<file path="config.mk">
export PLATFORM = ihp-sg13g2
export DESIGN_NAME = fetch_unit
export DESIGN_NICKNAME = d
export VERILOG_FILES = /design/src/rtl/fetch_pkg.sv /design/src/rtl/fetch_queue.sv /design/src/rtl/fetch_unit.sv
export SDC_FILE = /design/constraint.sdc
export NUM_CORES = 1
export LEC_CHECK = 0
export BUFFER_PORTS_ARGS = -buffer_cell sg13g2_buf_2
export CAP_MARGIN = 15
export CELL_PAD_IN_SITES_DETAIL_PLACEMENT = 2
export CELL_PAD_IN_SITES_GLOBAL_PLACEMENT = 2
export CORE_MARGIN = 22
export CORE_UTILIZATION = 40
export CTS_CLUSTER_SIZE = 6
export DETAILED_ROUTE_END_ITERATION = 8
export GPL_TIMING_DRIVEN = 0
export PLACE_DENSITY = 0.86
export SETUP_SLACK_MARGIN = 0.15
export SLEW_MARGIN = 40
export SYNTH_ARGS = -nofsm -noshare
export SYNTH_HDL_FRONTEND = slang
export SYNTH_HIERARCHICAL = 1
export SYNTH_SLANG_ARGS = --single-unit
export TNS_END_PERCENT = 5
</file>
<file path="constraint.sdc">
create_clock -name clk -period 2.33 [get_ports clk]
set_clock_uncertainty 0.1 [all_clocks]
set_input_delay 0.466 -clock clk [delete_from_list [all_inputs] [get_ports clk]]
set_output_delay 0.466 -clock clk [all_outputs]
set_load 0.005 [all_outputs]
</file>
<file path="src/rtl/fetch_pkg.sv">
// Shared types, defaults and helpers for the instruction fetch stage.
package fetch_pkg;

  localparam int unsigned PC_W_DEF   = 32;
  localparam int unsigned INST_W_DEF = 16;
  localparam int unsigned IVT_CALC_W = 64;

  typedef enum logic [2:0] {
    SRC_SEQ,
    SRC_BR,
    SRC_RET,
    SRC_INT,
    SRC_RST
  } redirect_src_e;

  // Vector address; the caller truncates to its PC width so the sum wraps.
  function automatic logic [IVT_CALC_W-1:0] ivt_target(
    input logic [IVT_CALC_W-1:0] base,
    input logic [IVT_CALC_W-1:0] idx,
    input logic [IVT_CALC_W-1:0] stride
  );
    return base + idx * stride;
  endfunction

endpackage

</file>
<file path="src/rtl/fetch_queue.sv">
// Power-of-two FIFO holding fetched words with their PC tags; flush empties it in one cycle.
module fetch_queue #(
  parameter int unsigned WIDTH = 48,
  parameter int unsigned DEPTH = 4,
  localparam int unsigned PTR_W = $clog2(DEPTH),
  localparam int unsigned CNT_W = $clog2(DEPTH + 1)
) (
  input  logic             clk,
  input  logic             reset,
  input  logic             flush,
  input  logic             push,
  input  logic [WIDTH-1:0] push_data,
  input  logic             pop,
  output logic [CNT_W-1:0] count,
  output logic [WIDTH-1:0] head_data
);

  logic [WIDTH-1:0] mem [DEPTH];
  logic [PTR_W-1:0] rd_ptr;
  logic [PTR_W-1:0] wr_ptr;
  logic             do_push;
  logic             do_pop;

  // A pop frees a slot in the same cycle, so push-while-full is legal alongside it.
  assign do_pop  = pop && (count != '0);
  assign do_push = push && ((count != CNT_W'(DEPTH)) || do_pop);

  always_ff @(posedge clk) begin
    if (reset || flush) begin
      rd_ptr <= '0;
      wr_ptr <= '0;
      count  <= '0;
    end else begin
      if (do_push) wr_ptr <= wr_ptr + PTR_W'(1);
      if (do_pop)  rd_ptr <= rd_ptr + PTR_W'(1);
      count <= count + CNT_W'(do_push) - CNT_W'(do_pop);
    end
  end

  always_ff @(posedge clk) begin
    if (do_push) mem[wr_ptr] <= push_data;
  end

  assign head_data = mem[rd_ptr];

endmodule

</file>
<file path="src/rtl/fetch_unit.sv">
// Fetch stage: prioritised PC redirects, 1-cycle imem request issue and a PC-tagged
// fetch queue feeding decode over valid/ready.
module fetch_unit
  import fetch_pkg::*;
#(
  parameter int unsigned      PC_W        = PC_W_DEF,
  parameter int unsigned      INST_W      = INST_W_DEF,
  parameter int unsigned      DEPTH       = 4,
  parameter int unsigned      IVT_ENTRIES = 8,
  parameter int unsigned      IVT_STRIDE  = 2,
  parameter logic [PC_W-1:0]  RESET_VEC   = '0,
  parameter int unsigned      RET_MASK    = 4,
  localparam int unsigned     IDX_W       = $clog2(IVT_ENTRIES)
) (
  input  logic              clk,
  input  logic              reset,
  input  logic              hold,
  input  logic              int_req,
  input  logic [IDX_W-1:0]  int_index,
  input  logic [PC_W-1:0]   ivt_base,
  input  logic              ret_valid,
  input  logic [PC_W-1:0]   ret_pc,
  input  logic              br_valid,
  input  logic [PC_W-1:0]   br_target,
  output logic              imem_req,
  output logic [PC_W-1:0]   imem_addr,
  input  logic [INST_W-1:0] imem_rdata,
  output logic              inst_valid,
  output logic [INST_W-1:0] inst_data,
  output logic [PC_W-1:0]   inst_pc,
  input  logic              inst_ready,
  output logic              redirect_taken
);

  localparam int unsigned CNT_W = $clog2(DEPTH + 1);
  localparam int unsigned OCC_W = CNT_W + 1;
  localparam int unsigned Q_W   = INST_W + PC_W;

  redirect_src_e    src;
  logic [PC_W-1:0]  fetch_pc;
  logic [PC_W-1:0]  fetch_pc_nxt;
  logic [PC_W-1:0]  rsp_pc;
  logic [PC_W-1:0]  int_tgt;
  logic [PC_W-1:0]  ret_tgt;
  logic             rsp_valid;
  logic             redirect;
  logic             kill_rsp;
  logic             issue;
  logic             push;
  logic             pop;
  logic             redirect_taken_q;
  logic [CNT_W-1:0] q_count;
  logic [Q_W-1:0]   q_head;
  logic [OCC_W-1:0] occupancy;

  assign int_tgt = PC_W'(ivt_target(IVT_CALC_W'(ivt_base), IVT_CALC_W'(int_index),
                                    IVT_CALC_W'(IVT_STRIDE)));
  assign ret_tgt = ret_pc & ({PC_W{1'b1}} >> RET_MASK);

  // Redirect source select, highest priority first.
  always_comb begin
    src = SRC_SEQ;
    if (reset)          src = SRC_RST;
    else if (int_req)   src = SRC_INT;
    else if (ret_valid) src = SRC_RET;
    else if (br_valid)  src = SRC_BR;
  end

  assign redirect  = (src == SRC_INT) || (src == SRC_RET) || (src == SRC_BR);
  // A word landing this cycle is already counted against the queue via rsp_valid.
  assign occupancy = OCC_W'(q_count) + OCC_W'(rsp_valid);
  assign issue     = (src == SRC_SEQ) && !hold && (occupancy < OCC_W'(DEPTH));

  always_comb begin
    fetch_pc_nxt = fetch_pc;
    case (src)
      SRC_RST: fetch_pc_nxt = RESET_VEC;
      SRC_INT: fetch_pc_nxt = int_tgt;
      SRC_RET: fetch_pc_nxt = ret_tgt;
      SRC_BR:  fetch_pc_nxt = br_target;
      SRC_SEQ: if (issue) fetch_pc_nxt = fetch_pc + PC_W'(1);
      default: fetch_pc_nxt = fetch_pc;
    endcase
  end

  always_ff @(posedge clk) begin
    fetch_pc <= fetch_pc_nxt;
    if (reset) begin
      rsp_valid        <= 1'b0;
      redirect_taken_q <= 1'b0;
    end else begin
      rsp_valid        <= issue;
      redirect_taken_q <= redirect;
    end
    if (issue) rsp_pc <= fetch_pc;
  end

  // Requests are suppressed on redirect, so the only stale word is the one landing now.
  assign kill_rsp = redirect;
  assign push     = rsp_valid && !kill_rsp;

  fetch_queue #(
    .WIDTH (Q_W),
    .DEPTH (DEPTH)
  ) u_queue (
    .clk       (clk),
    .reset     (reset),
    .flush     (redirect),
    .push      (push),
    .push_data ({imem_rdata, rsp_pc}),
    .pop       (pop),
    .count     (q_count),
    .head_data (q_head)
  );

  assign imem_req       = issue;
  assign imem_addr      = fetch_pc;
  assign inst_valid     = !reset && (q_count != '0);
  assign inst_data      = q_head[PC_W +: INST_W];
  assign inst_pc        = q_head[PC_W-1:0];
  assign pop            = inst_valid && inst_ready;
  assign redirect_taken = redirect_taken_q && !reset;

endmodule

</file>
==> results of run 1 <==
## per-stage QoR
stage / setup TNS (ns) / area [sq um] / setup slack [ns]
after floorplan: 0 / 26500 / 0.395
after global placement: -3.78 / 28300 / -0.0835
after CTS: 0 / 31600 / 0.0951
after global routing: -0.0892 / 31900 / -0.0604
after detailed placement: -142.37 / 28600 / -1.12
final: 0 / 31900 / 0.0287
## cell usage in the layout, fill, tap and decap left out, types with 4 or more instances in the layout
| cell type | count |
|---|---|
| inv_1 | 19 |
| buf_1 | 88 |
| or2_1 | 9 |
| a21oi_1 | 29 |
| nor4_2 | 5 |
| nand4_1 | 16 |
| or4_1 | 4 |
| and3_1 | 5 |
| buf_8 | 37 |
| xnor2_1 | 16 |
| nand3b_1 | 8 |
| buf_2 | 228 |
| nor2_1 | 24 |
| nor3_2 | 6 |
| dfrbpq_1 | 265 |
| mux4_1 | 48 |
| nor2b_1 | 16 |
| xor2_1 | 26 |
| nor3_1 | 12 |
| a22oi_1 | 33 |
| mux2_1 | 219 |
| nand2_1 | 43 |
| tiehi | 267 |
| o21ai_1 | 62 |
| nor2_2 | 4 |
| a21o_1 | 6 |
| nand2b_1 | 8 |
| a221oi_1 | 11 |
| and2_1 | 23 |
| and4_1 | 8 |
| buf_4 | 22 |
| nor4_1 | 9 |
| nand3_1 | 34 |
| buf_16 | 58 |
## kinds of logic (layout without fill, tap and decap cells)
group | Yosys count | count (layout) | synth area share, %
flops | 267 | 267 | 53.3
other cells | 2 | 267 | 0.0592
mux | 267 | 267 | 23.6
xor+xnor | 42 | 42 | 2.48
buf+inv | 104 | 452 | 5.24
compound gates | 143 | 143 | 5.90
simple gates | 239 | 239 | 9.37
## cells in the mapped netlist
cell / number
dfrbpq_1: 267
mux2_1: 219
o21ai_1: 62
mux4_1: 48
nand2_1: 43
nand3_1: 34
a22oi_1: 33
a21oi_1: 29
buf_1: 28
xor2_1: 26
nor2_1: 25
and2_1: 24
buf_2: 24
inv_1: 19
nand4_1: 16
nor2b_1: 16
xnor2_1: 16
buf_4: 14
buf_8: 14
nor3_1: 14
a221oi_1: 11
nor4_1: 10
nand2b_1: 9
or2_1: 9
and4_1: 8
nand3b_1: 8
a21o_1: 6
and3_1: 5
buf_16: 5
nor3_2: 4
nor4_2: 4
or4_1: 4
nor2_2: 3
a21oi_2: 2
or3_1: 2
tiehi: 2
nand2_2: 1
## sequential cells by signal (all words and copies together) (netlist names), named ones only
signal and flops:
u_queue/rd_ptr 2, rsp_valid 1, redirect_taken_q 1, u_queue/count 3, rsp_pc 32, imem_addr 32
u_queue/mem 192, u_queue/wr_ptr 2
## area by class of cell
class                   count  area (sq um)  area share, %
clock buffers              58          2410           7.58
plain buffers              85          1280           4.02
tie cells                 267          1940           6.08
inverters                  19           103          0.325
multi-input cells         691         10200           32.0
repair buffers            290          2840           8.91
flip-flops and latches    267         13100           41.1
## worst min-delay path by stage
stage	endpoint	slack, ns
floorplan	rsp_pc[14]	0.19
global placement	u_queue/mem[2][41]	0.21
detailed placement	u_queue/mem[2][4]	0.21
CTS	u_queue/mem[0][3]	0.22
global route	u_queue/mem[3][36]	0.21
finish	u_queue/mem[0][32]	0.22
## what timing repair did
action	CTS	global route
pin swaps	8	6
setup endpoints to repair	232	148
resized for setup	69	17
hold endpoints to repair	0	0
hold buffers	0	0
setup buffers	25	13
## report_power, final
group          internal, mW  switching [mW]  total, mW
sequential             6.53           0.169       6.70
combinational         0.404           0.373      0.778
clock                  3.29            1.56       4.85
total                  10.2            2.10       12.3
## layer usage
metal | wire length (um) | up-vias | track usage (%)
Metal3 | 27600 | 181 | 14.6
Metal4 | 1910 | 0 | 0.400
Metal2 | 37900 | 5100 | 25.8
Metal5 | 0 | - | 0
Metal1 | - | 5147 | -
==> summary.txt, run 1 <==
Run status
  • Outcome: completed

Clock network
  • CTS tree: built
  • Clock buffer depth: 3
  • CTS Root Cell: buf_8
  • CTS clk-pin slew, worst paths: 0.03 ns
  • Clk Latency, worst-skew pair: 0.33 ns
  • CTS H-tree lvls: 3
  • Total CTS buffers: 54
  • Sink Count: 267

Drt
  • Vias: 10428
  • DR vias/cell: 6.22
  • DRC errors left: 0
  • WL/cell: 40.2 um
  • Drt first-iter violations: 628
  • Pre-antenna DRT Iters: 4
  • Drt total wl: 67400 um
  • DRT antenna net count: 0

Critical path
  • Critical Path RT: approximately 2.4 ns
  • Cell family with most CP delay: buffers and inverters
  • Worst setup path class: primary input to flip-flop
  • RR Endpoint: u_queue/wr_ptr[0]
  • Critical Path Most Common Cell: buf_1
  • Worst r2r src: u_queue/count[2]
  • Worst Reg-to-Reg Cells: 22
  • Crit path max fanout: 5
  • Slowest stage delay, CP: 0.12 ns
  • FF-to-FF setup slack: about 0.1 ns
  • Critical Path AT: 2.41 ns
  • Crit path max-delay cell type: and2_1
  • CP Capture Point: u_queue/wr_ptr[0]
  • Critical path depth in cells: 26
  • Critical Path Start: int_req
  • Startpoint types: primary input
  • WP buf/inv: 20
  • Setup crit end kind: flip-flop

Min path
  • Worst Hold Depth: 1
  • Hold wc startpoint: u_queue/mem[0][32]
  • HP Class: flip-flop to flip-flop

Pwr
  • Pleak: approximately 2000 nW
  • Pwr/cell area: 387 mW/mm^2
  • Final Power: 12.3 mW
  • VDD IR max: about 40000 uV

Synthesis
  • Syn Inst Count: roughly 1100
  • Sequential fraction of the synthesis area: 53.3%
  • Synthesis-stage register bit count: around 270
  • Synth unique cells: 37
  • Synth warn: 4
  • Cell Area, Synth: 0.0245 sq mm
  • Cell type with the largest total area after synthesis: dfrbpq_1
  • Area contributors post-synth: dfrbpq_1, mux2_1, mux4_1
  • Yosys top cell area share: 53.3%
  • Post-synthesis average cell area: 23.1 sq um

Die
  • Core area: 0.0607 sq mm
  • Site Rows: 65
  • Io pins: 205
  • Die ar.: 0.0851 sq mm
  • N_taps: 0
  • Die Ht: 292 um
  • Starting Density: 40.4%
  • Die Wd: 292 um

STA
  • Slew margin rel.: 85.6%
  • Max-fanout violation count: 0
  • Worst Tran Pin Value: 0.362 ns
  • Final period util: 98.8%
  • Slew Limit Fails: 0
  • RSZ-0062 raised after global routing: yes
  • Fin. Hold Viols: 0
  • Tmin final: 2.30 ns
  • Worst hold margin: roughly 0.22 ns
  • Count of final setup violators: 0
  • FMAX: 435 MHz

Global route
  • Global route overflow: 0
  • Initial antenna violation count: 0
  • First-pass GRT wire length: roughly 95000 um
  • Vias in the first global route: 11317
  • Pin count of the biggest net entering global routing: 9
  • Overall Global Routing Usage: 9.89%

Place
  • Routability cong.: around 0.57
  • Placed insts: 1581
  • Number of I/O port buffers: 197
  • Detail Placement HPWL: 49300 um

Cells and area
  • Fraction of final layout cells sized beyond drive strength 1: 21.9%
  • Post-layout nets: 1797
  • Antenna fix cells: 0
  • Layout fillers: 3524
  • Finished Layout Cells: 1677
  • Area Overhead vs Synth: 29.8%
  • Final Core Density: 52.4%

Run
  • Number of max-cap violations: 0
(Power assumes the default switching activity.)
==> run 2: changes to the inputs <==
- RECOVER_POWER: default -> 50
==> run 2 against run 1 <==
Compared with the run above:
- total power hardly changed
- clock power about the same
- hold slack better by 0.00095 ns
- worst setup slack worse by 0.0051 ns
- first-iteration DRC count rose by 3.2%
- maximum frequency fell by 0.22%
- largest power group unchanged
==> summary.txt, run 2 (same netlist as run 1, synthesis figures left out) <==
Run status
  • Outcome: completed

Clock network
  • # hold bufs at CTS: 0 (unchanged)
  • CTS clk-pin slew, worst paths: 0.03 ns (about the same)
  • Clk Latency, worst-skew pair: 0.33 ns (about the same)
  • CTS H-tree lvls: 3 (unchanged)
  • Sink Count: 267 (unchanged)
  • CTS Root Cell: buf_8
  • CTS tree: built
  • Clock buffer depth: 3 (unchanged)
  • Total CTS buffers: 54 (unchanged)

STA
  • Slew Limit Fails: 0 (unchanged)
  • Fin. Hold Viols: 0 (unchanged)
  • Count of final setup violators: 0 (unchanged)
  • Tmin final: 2.31 ns (+0.00511 ns)
  • RSZ-0062 raised after global routing: yes
  • PnR worst setup slack: 0.0236 ns (-0.00511 ns)
  • Slew margin rel.: 85.6% (about the same)
  • Max-fanout violation count: 0 (unchanged)
  • Worst hold margin: 0.216 ns (+0.000945 ns)
  • FMAX: 434 MHz (-0.22%)
  • Worst Tran Pin Value: 0.362 ns (+0.000240 ns)
  • Final period util: 99.0% (+0.22 points)

Die
  • N_taps: 0 (unchanged)
  • Site Rows: 65 (unchanged)
  • Io pins: 205 (unchanged)
  • Die Wd: 292 um (unchanged)
  • Core area: 0.0607 sq mm (unchanged)
  • Die Ht: 292 um (unchanged)
  • Die ar.: 0.0851 sq mm (unchanged)
  • Starting Density: 40.4% (unchanged)

Global route
  • Overall Global Routing Usage: 9.89% (unchanged)
  • Global route overflow: 0 (unchanged)
  • Pin count of the biggest net entering global routing: 9 (unchanged)
  • Initial antenna violation count: 0 (unchanged)
  • Vias in the first global route: 11317 (unchanged)
  • First-pass GRT wire length: 94600 um (unchanged)

Drt
  • Vias: 10385 (-0.41%)
  • DRT antenna net count: 0 (unchanged)
  • DR vias/cell: 6.19 (-0.41%)
  • DRC errors left: 0 (unchanged)
  • WL/cell: 40.2 um (about the same)
  • Drt first-iter violations: 648 (+3.2%)
  • Drt total wl: 67400 um (about the same)
  • Pre-antenna DRT Iters: 4 (unchanged)

Critical path
  • Critical Path AT: 2.41 ns (about the same)
  • FF-to-FF setup slack: 0.09 ns (about the same)
  • Crit path max-delay cell type: and2_1
  • Startpoint types: primary input
  • Worst Reg-to-Reg Cells: 22 (unchanged)
  • Slowest stage delay, CP: 0.12 ns (about the same)
  • RR Endpoint: u_queue/wr_ptr[0]
  • Worst setup path class: primary input to flip-flop
  • Critical Path Most Common Cell: buf_1
  • Setup crit end kind: flip-flop
  • Critical Path RT: 2.44 ns (about the same)
  • Worst r2r src: u_queue/count[2]
  • Crit path max fanout: 5 (unchanged)

Min path
  • Worst Hold Depth: 1 (unchanged)
  • Hold wc startpoint: u_queue/mem[0][27]
  • HP Class: flip-flop to flip-flop
  • Endpoint, Worst Hold: u_queue/mem[0][27]

Place
  • Detail Placement HPWL: 49300 um (unchanged)
  • Area of placed instances: 0.0286 sq mm (unchanged)
  • Routability cong.: 0.573 (unchanged)
  • Pre-CTS WS: -1.12 ns (unchanged)
  • Number of I/O port buffers: 197 (unchanged)

Cells and area
  • Area of the multi-input gates: 0.0102 sq mm (unchanged)
  • Layout fillers: 3537 (+0.37%)
  • Most frequent cells in the layout: tiehi, dfrbpq_1, mux2_1
  • Post-layout nets: 1797 (unchanged)
  • Antenna fix cells: 0 (unchanged)
  • Most common cell after layout, fill and taps aside: tiehi
  • Fraction of final layout cells sized beyond drive strength 1: 19.9% (-2.0 points)
  • Max reg flops: 192 (unchanged)
  • Final Cell Area: 0.0318 sq mm (-0.19%)
  • Top reg by flops: u_queue/mem
  • Sequential Area: 0.0131 sq mm (unchanged)
  • Area Overhead vs Synth: 29.6%

Run
  • Number of max-cap violations: 0 (unchanged)

Pwr
  • Pwr/cell area: 387 mW/mm^2 (+0.11%)
  • VDD IR max: 39800 uV (-0.13%)
  • Pleak: 2000 nW (about the same)
run 2: changes by cell type in the layout (fill, tap and decap cells not counted):
cell	before	now
buf_1	88	121
buf_2	228	195
run 2: repair_timing:
| item | 4_1_cts | 5_1_grt |
|---|---|---|
| setup buffers | 25 | 13 |
| setup endpoints to repair | 232 | 148 |
| pin swaps | 8 | 6 |
| gates resized for setup | 69 | 17 |
run 2: stage by stage:
| step | util [%] | power (mW) | TNS [ns] | cells |
|---|---|---|---|---|
| 6_report | 52.3 | 12.3 | 0 | 1677 |
| 5_1_grt | 52.3 | 12.6 | -0.0892 | 1677 |
| 4_1_cts | 52.0 | 12.3 | 0 | 1664 |
| 3_5_place_dp | 47.2 | 7.48 | -142.37 | 1581 |
| 3_3_place_gp | 46.5 | 7.43 | -3.78 | 1526 |
| 2_1_floorplan | - | 7.07 | 0 | 1329 |
run 2: final cells by class:
type	instances	share of cell area, %
plain buffers	85	4.02
tie cells	267	6.10
flip-flops and latches	267	41.2
clock buffers	58	7.59
repair buffers	290	8.74
multi-input cells	691	32.1
inverters	19	0.325
run 2: worst max-delay path by stage:
stage	cells after the start	slack [ns]	endpoint	startpoint
2_1_floorplan	12	0.39	u_queue/mem[1][27]	int_req
3_3_place_gp	11	-0.08	u_queue/mem[2][28]	reset
3_5_place_dp	15	-1.12	u_queue/mem[0][12]	reset
4_1_cts	24	0.1	u_queue/wr_ptr[0]	reset
5_1_grt	22	-0.06	u_queue/wr_ptr[0]	u_queue/count[2]
6_report	26	0.02	u_queue/wr_ptr[0]	int_req
run 2: where the power goes:
| group | switching, mW | internal [mW] | total [mW] |
|---|---|---|---|
| logic | 0.374 | 0.396 | 0.770 |
| registers | 0.169 | 6.53 | 6.70 |
| clock network | 1.56 | 3.29 | 4.84 |
| total | 2.10 | 10.2 | 12.3 |
run 2: per-layer routing:
metal	GRT usage (%)	part of all wire, %	wire length, um
Metal2	25.8	56	38000
Metal3	14.6	41	27600
Metal4	0.400	2.7	1790
Metal5	0	0.033	22
run 2: critical path, delay by kind of cell:
family / cells / cell delay, ns
compound gates: 1 / 0.07
xor+xnor: 1 / 0.09
buf+inv: 20 / 1.43
simple gates: 4 / 0.37
==> run 3: changes to the inputs <==
- REMOVE_ABC_BUFFERS: default -> 1
- clock period: 2.33 -> 2.4 ns (I/O delays scaled with it)
==> run 3 against run 2 <==
Compared with the run above:
- critical path depth shrank 13
- via count shrank 4.4%
- worst setup slack gained 0.15 ns
- highest routed layer unchanged
- final cell count shrank 3.5%
- global-route usage is essentially flat
- critical path type unchanged
- register-to-register slack gained 0.12 ns
==> summary.txt, run 3 (same netlist as run 1, synthesis figures left out) <==
STA
  • PnR worst setup slack: 0.174 ns (+0.150 ns)
  • Slew Limit Fails: 0 (unchanged)
  • RSZ-0062 raised after global routing: yes
  • Tmin final: 2.23 ns
  • Slew margin rel.: 81.7% (-3.8 points)
  • Fin. Hold Viols: 0 (unchanged)
  • Count of final setup violators: 0 (unchanged)
  • FMAX: around 450 MHz
  • Final period util: 92.8%
  • Worst Tran Pin Value: 0.459 ns (+0.0965 ns)
  • Max-fanout violation count: 0 (unchanged)

Critical path
  • Critical Path AT: 2.32 ns (-0.09 ns)
  • Startpoint types: primary input
  • Slowest stage delay, CP: 0.21 ns (+0.09 ns)
  • Cell family with most CP delay: buffers and inverters
  • Crit path max-delay cell type: buf_4
  • WP buf/inv: 6 (-70%)
  • Critical Path Most Common Cell: buf_4
  • Critical Path RT: 2.49 ns (+0.05 ns)
  • Critical path depth in cells: 13 (-50%)
  • Worst setup path class: primary input to flip-flop
  • Setup crit end kind: flip-flop
  • Crit path max fanout: 8 (+3)
  • Worst Reg-to-Reg Cells: 11 (-50%)
  • Crit-path cells: buf_1 -> buf_2 -> nor3_1 -> or2_1 -> buf_4 -> and2_2 -> and2_1 -> o21ai_1 -> nor2_2 -> buf_2 -> buf_4 -> buf_4 -> mux2_1

Global route
  • Global route overflow: 0 (unchanged)
  • Initial antenna violation count: 0 (unchanged)
  • Overall Global Routing Usage: 9.89% (about the same)
  • Pin count of the biggest net entering global routing: 9 (unchanged)
  • Vias in the first global route: 11068 (-2.2%)
  • First-pass GRT wire length: 93400 um (-1.3%)

Die
  • Site Rows: 65 (unchanged)
  • Die Ht: 292 um (unchanged)
  • N_taps: 0 (unchanged)
  • Io pins: 205 (unchanged)
  • Core area: 0.0607 sq mm (unchanged)
  • Starting Density: 40.4% (unchanged)
  • Die Wd: 292 um (unchanged)
  • Die ar.: 0.0851 sq mm (unchanged)

Clock network
  • Clk Latency, worst-skew pair: 0.32 ns (about the same)
  • CTS tree: built
  • Clock buffer depth: 3 (unchanged)
  • CTS H-tree lvls: 3 (unchanged)
  • CTS Root Cell: buf_8
  • Total CTS buffers: 54 (unchanged)
  • Sink Count: 267 (unchanged)
  • CTS clk-pin slew, worst paths: 0.02 ns (about the same)

Cells and area
  • Area Overhead vs Synth: 24.9%
  • Fraction of final layout cells sized beyond drive strength 1: 16.8% (-3.1 points)
  • Most frequent cells in the layout: dfrbpq_1, tiehi, mux2_1
  • Max reg flops: 192 (unchanged)
  • Antenna fix cells: 0 (unchanged)
  • Post-layout nets: 1738 (-3.3%)
  • Top reg by flops: u_queue/mem
  • Finished Layout Cells: 1618 (-3.5%)
  • Final Core Density: 50.5% (-1.9 points)

Pwr
  • Clk network pwr share: 39.5% (+0.2 points)
  • Logic pwr share: 5.7% (-0.6 points)
  • VDD IR max: 5730 uV (-86%)
  • Reg power frac: 54.8% (+0.4 points)
  • Pleak: 2050 nW (+2.1%)
  • P_int: 9.87 mW (-3.3%)
  • Pwr/cell area: 386 mW/mm^2 (-0.24%)
  • Sw Share: 16.6% (-0.40 points)
  • Psw: 1.97 mW (-6.0%)

Drt
  • Drt first-iter violations: 487 (-25%)
  • WL/cell: 40.2 um (+0.12%)
  • Drt total wl: 65100 um (-3.4%)
  • Pre-antenna DRT Iters: 5 (+1)
  • DRT antenna net count: 0 (unchanged)
  • DRC errors left: 0 (unchanged)
  • Vias: 9924 (-4.4%)
  • DR vias/cell: 6.13 (-0.95%)

Place
  • Placed insts: 1532 (-3.1%)
  • Number of I/O port buffers: 200 (+1.5%)
  • Pre-CTS WS: -1.51 ns (-0.384 ns)
  • Routability cong.: 0.556 (-3.0%)
  • Detail Placement HPWL: 50300 um (+2.2%)

Min path
  • Worst Hold Depth: 1 (unchanged)
  • HP Class: flip-flop to flip-flop

Run status
  • Outcome: completed

Run
  • Number of max-cap violations: 0 (unchanged)
run 3: power groups by stage:
stage          Sequential [mW]  Combinational [mW]  Clock (mW)
2_1_floorplan             6.48               0.353           0
3_3_place_gp              6.53               0.639           0
3_5_place_dp              6.54               0.672           0
4_1_cts                   6.49               0.683        4.72
5_1_grt                   6.51               0.742        4.89
6_report                  6.49               0.675        4.68
run 3: worst reg2reg max path, stage by stage, from the launching register on:
cell and delay, ns:
dfrbpq_1 0.19, buf_1 0.20, nor3_1 0.08, nor2_1 0.09, and2_1 0.21, nand2b_1 0.13
o21ai_1 0.14, nor3_1 0.13, buf_4 0.19, buf_2 0.22, buf_4 0.20, mux2_1 0.18
run 3: per-layer routing:
layer | vias up | wire [um] | share of wire [%] | track usage, %
Metal1 | 5012 | - | - | -
Metal4 | 2 | 1440 | 2.2 | 0.0608
Metal5 | - | 2 | 0.0031 | 0
Metal3 | 177 | 28700 | 44 | 15.9
Metal2 | 4733 | 34900 | 54 | 24.5
run 3: through the flow:
step / total power [mW] / TNS (ns) / instance area [sq um] / hold WS, ns
2_1_floorplan: 6.83 / -52.42 / 25300 / 0.192
3_3_place_gp: 7.17 / -427.27 / 27100 / 0.209
3_5_place_dp: 7.21 / -186.33 / 27700 / 0.210
4_1_cts: 11.9 / 0 / 30500 / 0.218
5_1_grt: 12.1 / 0 / 30700 / 0.222
6_report: 11.8 / 0 / 30700 / 0.216
run 3: path summary, 6_finish.rpt:
path                 startpoint                  to  slack (ns)
max                   ret_valid  u_queue/mem[1][45]        0.17
min          u_queue/mem[1][31]  u_queue/mem[1][31]        0.22
max reg2reg    u_queue/count[2]   u_queue/mem[0][5]        0.21
min reg2reg  u_queue/mem[1][31]  u_queue/mem[1][31]        0.22
run 3: cell type report:
class	instances	area (sq um)
flip-flops and latches	267	13100
inverters	19	103
repair buffers	316	2960
tie cells	267	1940
multi-input cells	691	10200
clock buffers	58	2410
fillers	3603	30100
run 3: repair_timing:
action	in CTS	in global routing
endpoints found under the setup margin	264	125
pin swaps	3	5
setup buffers	12	17
hold buffers	0	0
resized for setup	75	25
